===== src/rtl/mem_arb_pkg.sv =====
// Shared types and defaults for the N-channel cache-line memory arbiter.
// Holds the FSM state enum, parameter defaults and the owner-index width helper.
package mem_arb_pkg;

  typedef enum logic {
    IDLE = 1'b0,
    BUSY = 1'b1
  } arb_state_t;

  localparam int DEF_NUM_CH = 2;
  localparam int DEF_LINE_W = 256;
  localparam int DEF_ADDR_W = 32;
  localparam int DEF_IDX_W  = $clog2(DEF_NUM_CH);

  typedef logic [DEF_IDX_W-1:0] owner_idx_t;

  // Index width for a channel count; a single channel still needs one bit.
  function automatic int idx_w(input int n);
    return (n > 1) ? $clog2(n) : 1;
  endfunction

endpackage


===== src/rtl/arb_pick_n.sv =====
// Purpose: pick the first requesting channel after ptr, cyclically; returns one-hot grant and index.
// Latency: purely combinational, no state.
// Backpressure: none; callers mask ineligible requests before they reach req.
module arb_pick_n
  import mem_arb_pkg::*;
#(
  parameter int NUM_CH = DEF_NUM_CH,
  parameter int IDX_W  = idx_w(NUM_CH)
) (
  input  logic [NUM_CH-1:0] req,
  input  logic [IDX_W-1:0]  ptr,
  output logic [NUM_CH-1:0] gnt,
  output logic [IDX_W-1:0]  idx,
  output logic              any
);

  // Search starts one past ptr, so ptr = NUM_CH-1 degenerates to lowest-index-wins.
  always_comb begin
    logic [IDX_W-1:0] c;
    gnt = '0;
    idx = '0;
    any = 1'b0;
    c   = '0;
    for (int off = 1; off <= NUM_CH; off++) begin
      c = IDX_W'((int'(ptr) + off) % NUM_CH);
      if (!any && req[c]) begin
        any    = 1'b1;
        gnt[c] = 1'b1;
        idx    = c;
      end
    end
  end

endmodule


===== src/rtl/mem_arbiter_n.sv =====
// Purpose: grant one cache-line client per pmem burst, latch its command, route pmem_resp/rdata back.
// Latency: request seen in IDLE cycle t drives pmem_* at t+1; one IDLE cycle between bursts.
// Backpressure: clients hold requests until ch_resp; ARB_ROUND_ROBIN_EN selects rotating priority.
module mem_arbiter_n
  import mem_arb_pkg::*;
#(
  parameter int NUM_CH = DEF_NUM_CH,
  parameter int LINE_W = DEF_LINE_W,
  parameter int ADDR_W = DEF_ADDR_W
) (
  input  logic                     clk,
  input  logic                     rst,
  input  logic [NUM_CH-1:0]        ch_read,
  input  logic [NUM_CH-1:0]        ch_write,
  input  logic [NUM_CH*ADDR_W-1:0] ch_address,
  input  logic [NUM_CH*LINE_W-1:0] ch_wdata,
  output logic [NUM_CH*LINE_W-1:0] ch_rdata,
  output logic [NUM_CH-1:0]        ch_resp,
  output logic                     pmem_read,
  output logic                     pmem_write,
  output logic [ADDR_W-1:0]        pmem_address,
  output logic [LINE_W-1:0]        pmem_wdata,
  input  logic [LINE_W-1:0]        pmem_rdata,
  input  logic                     pmem_resp
);

  localparam int IDX_W = idx_w(NUM_CH);

  arb_state_t state, state_nxt;

  logic [IDX_W-1:0]  owner;
  logic [IDX_W-1:0]  ptr;
  logic [IDX_W-1:0]  win_idx;
  logic [NUM_CH-1:0] guard;
  logic [NUM_CH-1:0] req;
  logic [NUM_CH-1:0] win_gnt;
  logic              win_any;
  logic              load;
  logic              done;
  logic              sel_read;
  logic              sel_write;
  logic [ADDR_W-1:0] sel_addr;
  logic [LINE_W-1:0] sel_wdata;

  // The channel just answered may still show its request for one cycle.
  assign req = (ch_read | ch_write) & ~guard;

  arb_pick_n #(
    .NUM_CH (NUM_CH),
    .IDX_W  (IDX_W)
  ) u_pick (
    .req (req),
    .ptr (ptr),
    .gnt (win_gnt),
    .idx (win_idx),
    .any (win_any)
  );

  always_comb begin
    sel_read  = 1'b0;
    sel_write = 1'b0;
    sel_addr  = '0;
    sel_wdata = '0;
    for (int i = 0; i < NUM_CH; i++) begin
      if (win_gnt[i]) begin
        sel_read  = sel_read  | ch_read[i];
        sel_write = sel_write | ch_write[i];
        sel_addr  = sel_addr  | ch_address[i*ADDR_W +: ADDR_W];
        sel_wdata = sel_wdata | ch_wdata[i*LINE_W +: LINE_W];
      end
    end
  end

`ifdef ARB_ROUND_ROBIN_EN
  always_ff @(posedge clk or posedge rst) begin
    if (rst) begin
      ptr <= IDX_W'(NUM_CH - 1);
    end else if (load) begin
      ptr <= win_idx;
    end
  end
`else
  assign ptr = IDX_W'(NUM_CH - 1);
`endif

  always_ff @(posedge clk or posedge rst) begin
    if (rst) begin
      state <= IDLE;
    end else begin
      state <= state_nxt;
    end
  end

  always_comb begin
    state_nxt = state;
    load      = 1'b0;
    done      = 1'b0;
    ch_resp   = '0;
    ch_rdata  = '0;
    case (state)
      IDLE: begin
        if (win_any) begin
          load      = 1'b1;
          state_nxt = BUSY;
        end
      end
      BUSY: begin
        if (pmem_resp) begin
          done      = 1'b1;
          state_nxt = IDLE;
        end
        for (int i = 0; i < NUM_CH; i++) begin
          if (owner == IDX_W'(i)) begin
            ch_resp[i]                    = pmem_resp;
            ch_rdata[i*LINE_W +: LINE_W] = pmem_rdata;
          end
        end
      end
    endcase
  end

  always_ff @(posedge clk or posedge rst) begin
    if (rst) begin
      pmem_read    <= 1'b0;
      pmem_write   <= 1'b0;
      pmem_address <= '0;
      pmem_wdata   <= '0;
      owner        <= '0;
      guard        <= '0;
    end else begin
      guard <= ch_resp;
      if (load) begin
        pmem_read    <= sel_read;
        pmem_write   <= sel_write;
        pmem_address <= sel_addr;
        pmem_wdata   <= sel_wdata;
        owner        <= win_idx;
      end else if (done) begin
        pmem_read  <= 1'b0;
        pmem_write <= 1'b0;
      end
    end
  end

endmodule


===== config.mk =====
export PLATFORM = asap7
export DESIGN_NAME = mem_arbiter_n
export DESIGN_NICKNAME = d
export VERILOG_FILES = /design/src/rtl/mem_arb_pkg.sv /design/src/rtl/arb_pick_n.sv /design/src/rtl/mem_arbiter_n.sv
export SDC_FILE = /design/constraint.sdc
export NUM_CORES = 1
export LEC_CHECK = 0
export BUFFER_PORTS_ARGS = -buffer_cell BUFx2_ASAP7_75t_R
export CORE_AREA = 1.5 1.5 55 55.2
export CORNER = TC
export CTS_CLUSTER_DIAMETER = 25
export DETAILED_ROUTE_END_ITERATION = 8
export DIE_AREA = 0 0 56.5 56.7
export PLACE_DENSITY_LB_ADDON = 0.2
export SYNTH_ARGS = -nofsm -noshare
export SYNTH_HDL_FRONTEND = slang
export SYNTH_SLANG_ARGS = --single-unit

===== constraint.sdc =====
# times in ps, capacitances in fF
create_clock -name clk -period 1540 [get_ports clk]
set_input_delay 308 -clock clk [delete_from_list [all_inputs] [get_ports clk]]
set_output_delay 308 -clock clk [all_outputs]
set_load 1 [all_outputs]

# == After elaboration in Yosys (flattened, before gate mapping) ==
# Index checks and enable logic that the tools add are counted.
# totals
output_inout_bits,804
elab_cells,46
register_bits,294
input_bits,839
# classes
n_reduce_logical,3
n_mux,28
bitwise_logic,8
# ops
cell,n
two-way mux 256 bit,4
two-way mux 512 bit,1
OR 256 bit,1
two-way mux 32 bit,2
OR 32 bit,1
two-way mux 1 bit,18
two-way mux 2 bit,2
bitwise AND 2 bit,1
NOT 2 bit,1
OR 1 bit,2
OR 2 bit,1
one-hot mux 1 bit (2 select lines),1
nonzero test 2 bit,1
logical AND 1 bit,1
zero test 1 bit,1
NOT 1 bit,1

# == Logic depth before layout (Yosys ltp) ==
# Gate-level depths: netlist of run 1.
# depth
word_depth,10
depth_mapped,6

# == Cells and area by module ==
# From an unflattened synthesis of run 1, not the netlist that was laid out.
# hier_totals
hier_cells,1907
hier_area_um2,258.576
# modules_own_cells
module,area_each_um2,cells_each,seq_area_each_um2,n_inst
mem_arbiter_n,258.110,1902,111.450,1
arb_pick_n,0.467,5,0.000,1

# == Least setup slack after synthesis of run 1 ==
# OpenSTA, ideal clock, no wires.
# synth_timing
path_type,in2out
from,input port pmem_resp
to,output port ch_resp[0]
n_path_buf,0
path_stages,1
path_slack_ps,897.4
required_time_ps,1232.0
arrival_ps,334.6
path_cell_list,AND3x1
# synth_between
elab_chain_cells,2
# synth_lines
item,line,rtl
start: declaration,mem_arbiter_n.sv:24,input logic pmem_resp
two-way mux 1 bit,mem_arbiter_n.sv:113,if (owner == IDX_W'(i)) begin
two-way mux 2 bit,mem_arbiter_n.sv:100,case (state)
end: declaration,mem_arbiter_n.sv:18,"output logic [NUM_CH-1:0] ch_resp,"
# Every way passes these cells.

# == Final worst setup path of run 1 ==
# layout_timing
from,register owner
to,output port ch_resp[1]
# layout_between
elab_chain_cells,2
# layout_lines
item,line,rtl
start: declaration,mem_arbiter_n.sv:31,logic [IDX_W-1:0] owner;
start signal: assignment,mem_arbiter_n.sv:137,owner <= win_idx;
two-way mux 1 bit,mem_arbiter_n.sv:113,
two-way mux 2 bit,mem_arbiter_n.sv:100,
# Every way passes these cells.

==> impl_metrics.py, run 1 <==
metrics = {
    "clock_network": {
        "clockRootBuffer": "BUFx16f",
        "clk_path_buf_depth": 3,
        "htree_levels": 1,
        "holdBufCountCts": 0,
        "cts_tree": "built",
        "numCtsBuffers": 22,
        "path_clk_slew_ps": 15,
        "cts_resized": 0,
        "postCtsSetupBuffers": 0,
        "clock_sinks": 294,
        "clock_latency_ps": 94,
    },
    "sta": {
        "setup_viol": 0,
        "relSlewSlack_pct": 2.77,
        "fin_crit_sh_pct": 63.0,
        "slew_violations": 0,
        "setup_ws_ps": 569,
        "rsz0062_at_grt": "no",
        "setup-tns-final_ps": 0,
        "hold_violations": 0,
        "worst_pin_slew_ps": 311,
        "period_needed_ps": 971,
        "fmax_mhz": 1030,
        "finalClockSkew_ps": 17.7,
    },
    "layout": {
        "diodes": 0,
        "multiInputGateArea_um2": 142,
        "final_net_count": 4822,
        "register_area_um2": 111,
        "drive_above_1_share_pct": 61.6,
        "syn_to_final_growth_pct": 51.0,
        "fillers": 12200,
    },
    "route": {
        "wl_per_cell_um": 5.18,
        "wl_m4_um": 3470,
        "wl_m2_um": 6980,
        "drt-pass1-iter-count": 7,
        "postRouteAntennaNets": 0,
        "route.detailed.drc": 0,
        "wl_m3_um": 10000,
        "first_iter_violations": 1127,
        "wirelength_um": 23800,
        "via_count": 32800,
        "vias_per_cell": 7.13,
        "top_layer_used": "M7",
    },
    "synthesis": {
        "ys_warn_count": 1,
        "synth_area_leaders": "DFFASRHQNx1 (39%), AND3x1 (17%), AND2x2 (17%)",
        "yosysMostFrequentCell": "AND3x1",
        "synth_common_cells": "AND3x1 (546), AND2x2 (545), DFFASRHQNx1 (294), INVx1 (293)",
        "yosys.area.top_type": "DFFASRHQNx1",
        "synth_area_um2": 287,
        "synth_async_sr_flop_share_pct": 100,
        "synth_top_area_share_pct": 38.8,
        "synth_flop_cell": "DFFASRHQNx1",
        "synth.avg_cell_area_um2": 0.129,
        "yosysUniqueCellTypes": 24,
        "synth_cells": 2231,
        "ys_seq_area_share_pct": 38.8,
        "ys_ff_latch": 294,
    },
    "floorplan": {
        "core_um2": 2860,
        "initial_core_util_pct": 10.1,
        "die_w_um": 56.5,
        "row_count": 198,
        "ioPinCount": 1643,
        "die_y_um": 56.7,
        "die-area_um2": 3200,
    },
    "worst_setup_path": {
        "slowest_stage": "NOR2x1",
        "critical_path_class": "reg -> out",
        "required_ps": 1232,
        "critPathLaunchType": "register",
        "crit_chain": "NOR2x1, BUFx6f, BUFx10, BUFx24, AND2x2, BUFx2",
        "critical_path_buf_inv_count": 4,
        "path_max_fanout": 115,
        "max_stage_delay_ps": 126,
        "crit_family": "simple AND/OR/NAND/NOR gates",
        "cp-end-kind": "primary output",
        "arrival_ps": 663,
    },
    "run": {
        "maxCapViolations": 0,
    },
    "placed_design": {
        "preCtsSetupSlack_ps": 631,
        "hpwl_um": 20200,
        "port_buffers": 1642,
        "gp_congestion": 0.693,
    },
    "global_routing": {
        "grt_pass1_vias": 29100,
        "grt_overflow": 0,
        "grt_max_degree": 139,
        "track_usage_pct": 8.38,
        "grt_pass1_wl_um": 29500,
    },
    "power_and_ir_drop": {
        "p_leak_nw": 335,
        "vdd_ir_drop_max_uv": 979,
        "power.density_nw_per_um2": 2990,
    },
    "min_path": {
        "hold_class": "reg -> reg",
    },
    "status": {
        "status": "completed",
    },
}
## logic make-up after synthesis
kind of cell	after synthesis	share of synthesized area [%]
flops	294	38.8
other cells	1	0.0152
simple gates	1099	33.5
compound gates	299	16.1
buf+inv	538	11.6
## flip-flops by register name, indices dropped and copies added, names as in the netlist
signal,flops
pmem_write,1
owner,1
guard,2
pmem_address,32
pmem_read,1
pmem_wdata,256
state,1
## layout by cell type (no fill, tap or decap)
cell             n
AND2x2         545
AND3x1         546
AND4x1           2
AO211x2          2
AO21x2           1
AO221x1         98
AO221x2        190
AO32x1           2
AOI21x1          1
BUFx10           7
BUFx16f          3
BUFx2         1647
BUFx24          22
BUFx3           26
BUFx6f           7
BUFx8            3
CKINVDCx11       1
CKINVDCx5p33     1
DFFASRHQNx1    294
INVx1          292
INVx3            1
INVx4            2
INVx8            1
NAND2x1          2
NOR2x1           1
NOR2x2           1
OA21x2           2
OAI21x1          3
OR3x1            2
TIEHIx1        294
## per-stage QoR
| stage | utilization, % | std cells | total power, mW | hold slack, ps | instance area, um2 |
|---|---|---|---|---|---|
| 2_1_floorplan | - | 2524 | 0.729 | 74.4 | 300 |
| 3_3_place_gp | 14.7 | 4553 | 1.05 | 74.1 | 421 |
| 3_5_place_dp | 14.7 | 4553 | 1.05 | 73.9 | 421 |
| 4_1_cts | 15.2 | 4593 | 1.32 | 74.1 | 433 |
| 5_1_grt | 15.2 | 4595 | 1.36 | 75.7 | 434 |
| 6_report | 15.2 | 4595 | 1.30 | 74.3 | 434 |
## routing by layer
layer | vias up | GRT usage (%)
M1 | 10800 | -
M2 | 17600 | 13.8
M3 | 3161 | 15.3
M4 | 1193 | 6.03
M5 | 16 | 6.48
M6 | 8 | 0
M7 | - | 0.189
## worst register-to-register path, stage by stage (launching register included)
cell         delay (ps)
DFFASRHQNx1          94
INVx8                41
BUFx3                72
AO21x2               72
BUFx3                88
BUFx3               105
AO221x2              91
## report_power, final
group / switching, mW / internal [mW] / leakage (nW)
combinational: 0.368 / 0.324 / 266
sequential: 0.0243 / 0.316 / 50.1
clock: 0.0990 / 0.168 / 19.1
## area by class of cell
type                    instances  area share, %
flip-flops and latches        294           25.7
tie cells                     294           2.96
inverters                     294           3.00
clock inverters                 4          0.198
clock buffers                  36           2.68
well taps                     596           4.01
repair buffers               1679           28.6
multi-input cells            1398           32.8
## final timing paths
path	cells past startpoint	slack [ps]	startpoint	to
hold / removal	2	74	pmem_address[1]	pmem_address[1]
setup / recovery	6	569	owner	ch_resp[1]
max in group asynchronous	4	1028	rst	pmem_wdata[221]
min in group asynchronous	2	240	rst	pmem_wdata[91]
hold reg to reg	2	74	pmem_address[1]	pmem_address[1]
setup reg to reg	6	945	state	pmem_wdata[104]
No activity file was read; power rests on OpenSTA's default activity.
==> run 2: changes to the inputs <==
- CORE_AREA: 1.5 1.5 55 55.2 -> 1.5 1.5 55.2 55.4
- DIE_AREA: 0 0 56.5 56.7 -> 0 0 56.7 56.9
- clock period: 1540 -> 800 ps (I/O delays scaled with it)
==> run 2 against run 1 <==
  * Hold slack got worse by 0.66 ps
  * First-iteration DRC count shrank 1.7%
  * Global-route usage grew 0.29 points
  * Design area increased by 0.38%
  * Non-clock buffer count increased by 14
  * Utilization decreased by 0.079 points
  * Setup slack got worse by 430 ps
  * Sequential share of layout area decreased by 0.098 points
  * Routed wire length increased by 4.3%
  * Critical path type unchanged
  * Critical endpoint is now ch_rdata[54]
  * Register-to-register slack got worse by 670 ps
  * Clock skew decreased by 7.2 ps
  * Final cell count rose by 0.30%
  * Highest routed layer unchanged
==> impl_metrics.py, run 2 (synthesis results as in run 1) <==
metrics = {
    "worst_setup_path": {
        "required_ps": 640,
        "critical_path_class": "reg -> out",
        "rr_worst_depth": 5,
        "r2r-start": "state",
        "arrival_ps": 500,
        "rrSetupSlack_ps": 275,
        "rr_endpoint": "pmem_wdata[124]",
        "cp-end-kind": "primary output",
        "path_max_fanout": 70,
        "critPathLaunchType": "register",
    },
    "sta": {
        "setup_viol": 0,
        "relSlewSlack_pct": 13.7,
        "holdWs_ps": 73.7,
        "slew_violations": 0,
        "period_needed_ps": 660,
        "setup-tns-final_ps": 0,
        "hold_violations": 0,
        "finalClockSkew_ps": 10.5,
        "worst_pin_slew_ps": 276,
        "rsz0062_at_grt": "no",
        "fmax_mhz": 1510,
        "fin_crit_sh_pct": 82.5,
    },
    "placed_design": {
        "port_buffers": 1642,
        "gp_congestion": 0.760,
        "hpwl_um": 21200,
    },
    "layout": {
        "diodes": 0,
        "final_net_count": 4835,
        "largest_reg_flops": 256,
        "largestRegisters": "pmem_wdata: 256 flops, pmem_address: 32 flops, guard: 2 flops",
        "register_area_um2": 111,
        "final_cell_mix": "BUFx2 (1643), AND3x1 (546), AND2x2 (545)",
        "multiInputGateArea_um2": 142,
        "drive_above_1_share_pct": 61.7,
        "layout_commonest_cell": "BUFx2",
        "fillers": 12200,
        "regMostFlops": "pmem_wdata",
        "syn_to_final_growth_pct": 51.6,
    },
    "min_path": {
        "hp-start": "pmem_address[1]",
        "whs_path_depth": 2,
        "hold_end": "pmem_address[1]",
        "hold_class": "reg -> reg",
    },
    "clock_network": {
        "htree_levels": 1,
        "clock_latency_ps": 87,
        "clockRootBuffer": "BUFx16f",
        "clk_path_buf_depth": 3,
        "holdBufCountCts": 0,
        "numCtsBuffers": 21,
        "cts_tree": "built",
        "cts_resized": 0,
        "postCtsSetupBuffers": 0,
        "path_clk_slew_ps": 16,
        "clock_sinks": 294,
    },
    "status": {
        "status": "completed",
    },
    "global_routing": {
        "grt_overflow": 0,
        "grt_pass1_wl_um": 30300,
        "grt_max_degree": 133,
        "track_usage_pct": 8.67,
        "grt_pass1_vias": 28900,
    },
    "route": {
        "via_count": 32500,
        "wl_per_cell_um": 5.38,
        "vias_per_cell": 7.06,
        "wirelength_um": 24800,
        "first_iter_violations": 1108,
        "drt-pass1-iter-count": 5,
        "route.detailed.drc": 0,
        "postRouteAntennaNets": 0,
    },
    "floorplan": {
        "core_um2": 2880,
        "row_count": 199,
        "die_y_um": 56.9,
        "die_w_um": 56.7,
        "ioPinCount": 1643,
        "initial_core_util_pct": 9.96,
        "die-area_um2": 3230,
    },
    "power_and_ir_drop": {
        "vdd_ir_drop_max_uv": 2220,
        "p_leak_nw": 338,
        "power.density_nw_per_um2": 5770,
    },
    "run": {
        "maxCapViolations": 0,
    },
}
run 2: cell count changes in the layout (fill, tap and decap cells not counted), sizes merged:
cell / change
BUF: +8
CKINVDC: -1
INV: +4
run 2: how the worst max path moves through the flow:
| stage | start | cells after the start | end | slack [ps] |
|---|---|---|---|---|
| 2_1_floorplan | rst | 1 | guard[0] | 241 |
| 3_3_place_gp | owner | 4 | ch_rdata[265] | 254 |
| 3_5_place_dp | owner | 4 | ch_rdata[265] | 251 |
| 4_1_cts | owner | 4 | ch_rdata[265] | 134 |
| 5_1_grt | state | 5 | ch_rdata[11] | 119 |
| 6_report | state | 5 | ch_rdata[54] | 140 |
run 2: final cells by class:
class	count	share of cell area, %
multi-input combinational	1398	32.7
timing repair buffer	1693	29.1
sequential	294	25.6
tap	599	4.01
inverter	294	3.00
tie	294	2.95
clock buffer	30	2.39
clock inverter	7	0.204
run 2: metal layers:
layer	vias to the layer above	global-route usage, %	routed length [um]
M4	1069	7.02	3990
M6	8	0	5
M1	10800	-	-
M5	20	5.80	2970
M3	3036	16.2	10600
M2	17600	14.1	7240
M7	-	0	14
run 2: critical path: stages (launching register included):
cell and delay [ps]:
DFFASRHQNx1 96, INVx8 39, BUFx24 51, BUFx6f 64, AND3x1 36, BUFx2 21
run 2: where the power goes:
| group | switching, mW | internal [mW] |
|---|---|---|
| combinational | 0.741 | 0.634 |
| sequential | 0.0448 | 0.607 |
| clock | 0.189 | 0.295 |
| total | 0.975 | 1.54 |
run 2: stage by stage:
stage                     power [mW]  setup WS [ps]  cell area (um2)  utilization [%]  std cells
after detailed placement        2.06            251              422             14.6       4566
final                           2.51            140              436             15.1       4609
after global routing            2.64            119              436             15.1       4609
after floorplan                 1.40            241              300                -       2524
after global placement          2.07            254              422             14.6       4566
after CTS                       2.55            134              433             15.0       4603
==> run 3: changes to the inputs <==
- ABC_AREA: not set -> 1
- CORE_AREA: 1.5 1.5 55.2 55.4 -> 1.5 1.5 55.3 55.5
- DIE_AREA: 0 0 56.7 56.9 -> 0 0 56.8 57
- clock period: 800 -> 550 ps (I/O delays scaled with it)
==> run 3 against run 2 <==
  * Hold slack got worse by 45 ps
  * Via count up 3.4%
  * Sequential cell count unchanged
  * Critical path depth is 1 lower
  * Routed wire length decreased by 6.3%
  * Register-to-register slack got worse by 120 ps
  * Clock skew increased by 2.1 ps
  * Final cell count grew 13%
  * Synthesized area is 12% higher
  * Critical endpoint is now ch_rdata[106]
==> impl_metrics.py, run 3 <==
metrics = {
    "status": {
        "status": "completed",
    },
    "sta": {
        "fmax_mhz": 1900,
        "worst_pin_slew_ps": 317,
        "setup_ws_ps": 22.8,
        "period_needed_ps": 527,
        "setup-tns-final_ps": 0,
        "fin_crit_sh_pct": 95.9,
        "rsz0062_at_grt": "no",
        "setup_viol": 0,
        "hold_violations": 0,
        "slew_violations": 0,
        "finalClockSkew_ps": 12.6,
        "relSlewSlack_pct": 1.03,
    },
    "power_and_ir_drop": {
        "intPower_mw": 2.92,
        "vdd_ir_drop_max_uv": 3240,
        "p_leak_nw": 352,
        "switching_power_mw": 2.57,
        "total_power_mw": 5.50,
        "switching_share_pct": 46.8,
        "pwr-share-seq_pct": 22.7,
        "power.density_nw_per_um2": 11600,
        "p_comb_share_pct": 63.8,
        "clkPwrFrac_pct": 13.5,
    },
    "synthesis": {
        "synth_async_sr_flop_share_pct": 100,
        "synth_area_leaders": "DFFASRHQNx1 (35%), AOI21x1 (21%), NOR2x1 (16%)",
        "yosysMostFrequentCell": "INVx1",
        "synth_top_area_share_pct": 34.7,
        "ys_warn_count": 1,
        "synth_flop_cell": "DFFASRHQNx1",
        "ys_ff_latch": 294,
        "synth_cells": 2781,
        "synth_common_cells": "INVx1 (586), NOR2x1 (580), AOI21x1 (578), DFFASRHQNx1 (294), AND2x2 (259)",
        "yosysUniqueCellTypes": 16,
        "yosys.area.top_type": "DFFASRHQNx1",
        "synth_area_um2": 321,
        "ys_seq_area_share_pct": 34.7,
        "synth.avg_cell_area_um2": 0.115,
    },
    "run": {
        "maxCapViolations": 0,
    },
    "floorplan": {
        "core_um2": 2890,
        "die_w_um": 56.8,
        "row_count": 199,
        "die_y_um": 57,
        "ioPinCount": 1643,
        "initial_core_util_pct": 11.1,
        "die-area_um2": 3240,
    },
    "layout": {
        "multiInputGateArea_um2": 165,
        "layout_commonest_cell": "BUFx2",
        "final_cell_mix": "BUFx2 (1644), INVx1 (584), NOR2x1 (580)",
        "register_area_um2": 111,
        "final_util_pct": 16.4,
        "diodes": 0,
        "largestRegisters": "pmem_wdata: 256 flops, pmem_address: 32 flops, guard: 2 flops",
        "final_net_count": 5436,
        "fin_area_um2": 473,
        "regMostFlops": "pmem_wdata",
        "drive_above_1_share_pct": 43.7,
        "syn_to_final_growth_pct": 47.3,
        "largest_reg_flops": 256,
        "fillers": 12600,
    },
    "global_routing": {
        "grt_max_degree": 139,
        "track_usage_pct": 8.18,
        "grt_pass1_vias": 29300,
        "grt_pass1_wl_um": 29000,
        "grt_overflow": 0,
    },
    "route": {
        "wirelength_um": 23200,
        "postRouteAntennaNets": 0,
        "first_iter_violations": 464,
        "vias_per_cell": 6.46,
        "drt-pass1-iter-count": 5,
        "via_count": 33700,
        "wl_per_cell_um": 4.46,
        "route.detailed.drc": 0,
    },
    "worst_setup_path": {
        "crit_chain": "BUFx10, BUFx24, AND3x1, BUFx2",
        "rr_endpoint": "pmem_wdata[71]",
        "r2r-start": "state",
        "max_stage_delay_ps": 74,
        "endpoint": "ch_rdata[106]",
        "critical_path_buf_inv_count": 3,
        "critPathLaunchType": "register",
        "slowest_stage": "DFFASRHQNx1",
        "required_ps": 440,
        "path_max_fanout": 92,
        "startpoint": "owner",
        "cp-end-kind": "primary output",
        "crit_family": "buffers and inverters",
        "arrival_ps": 417,
        "rrSetupSlack_ps": 159,
        "rr_worst_depth": 6,
        "critical_path_class": "reg -> out",
        "cp.depth": 4,
    },
    "clock_network": {
        "clockRootBuffer": "BUFx16f",
        "numCtsBuffers": 23,
        "clock_latency_ps": 89,
        "postCtsSetupBuffers": 0,
        "cts_tree": "built",
        "htree_levels": 1,
        "cts_resized": 0,
        "holdBufCountCts": 0,
        "clock_sinks": 294,
        "clk_path_buf_depth": 3,
        "path_clk_slew_ps": 16,
    },
    "placed_design": {
        "gp_congestion": 0.662,
        "hpwl_um": 20500,
        "port_buffers": 1642,
        "preCtsSetupSlack_ps": 120,
        "place_area_um2": 460,
    },
    "min_path": {
        "hold_class": "in -> async",
    },
}
run 3: kinds of logic (layout without fill, tap and decap cells):
group / after synthesis / in the layout / share of synthesized area [%]
buf+inv: 799 / 2338 / 13.9
other cells: 1 / 294 / 0.0136
flops: 294 / 294 / 34.7
compound gates: 584 / 584 / 21.2
simple gates: 1103 / 1103 / 30.1
run 3: cell type report:
class	count	share of cell area, %
sequential	294	23.6
timing repair buffer	1711	27.1
clock buffer	31	2.33
multi-input combinational	1687	34.9
inverter	586	5.45
tap	599	3.70
tie	294	2.72
clock inverter	10	0.275
run 3: how the worst min path moves through the flow:
stage | from | cells past startpoint | end | slack, ps
floorplan | pmem_address[0] | 3 | pmem_address[0] | 71
global placement | pmem_wdata[65] | 3 | pmem_wdata[65] | 70
detailed placement | pmem_wdata[117] | 3 | pmem_wdata[117] | 70
CTS | rst | 2 | pmem_wdata[95] | 21
global route | rst | 2 | pmem_wdata[95] | 20
finish | rst | 2 | pmem_wdata[95] | 28
run 3: stage by stage:
| step | std cells | hold slack, ps |
|---|---|---|
| global placement | 5170 | 69.5 |
| global route | 5212 | 20.1 |
| detailed placement | 5170 | 69.6 |
| finish | 5212 | 28.3 |
| floorplan | 3074 | 71.4 |
| CTS | 5211 | 20.7 |
run 3: per-layer routing:
| layer | vias to the layer above | routed length [um] | track usage, % |
|---|---|---|---|
| M6 | 20 | 80 | 0.265 |
| M1 | 11700 | - | - |
| M4 | 1133 | 4460 | 7.90 |
| M7 | - | 4 | 0 |
| M3 | 3010 | 7520 | 11.3 |
| M2 | 17700 | 8710 | 17.3 |
| M5 | 34 | 2460 | 4.92 |
run 3: power groups by stage:
stage / clock network, mW / registers (mW) / logic [mW]
2_1_floorplan: 0 / 1.26 / 2.23
3_3_place_gp: 0 / 1.26 / 3.61
3_5_place_dp: 0 / 1.26 / 3.61
4_1_cts: 0.762 / 1.25 / 3.62
5_1_grt: 0.783 / 1.26 / 3.79
6_report: 0.742 / 1.25 / 3.51
run 3: worst reg2reg max path, stage by stage, from the launching register on:
cell,delay [ps]
DFFASRHQNx1,77
INVx4,41
AOI21x1,36
BUFx6f,34
BUFx6f,75
NOR2x1,79
AOI21x1,18
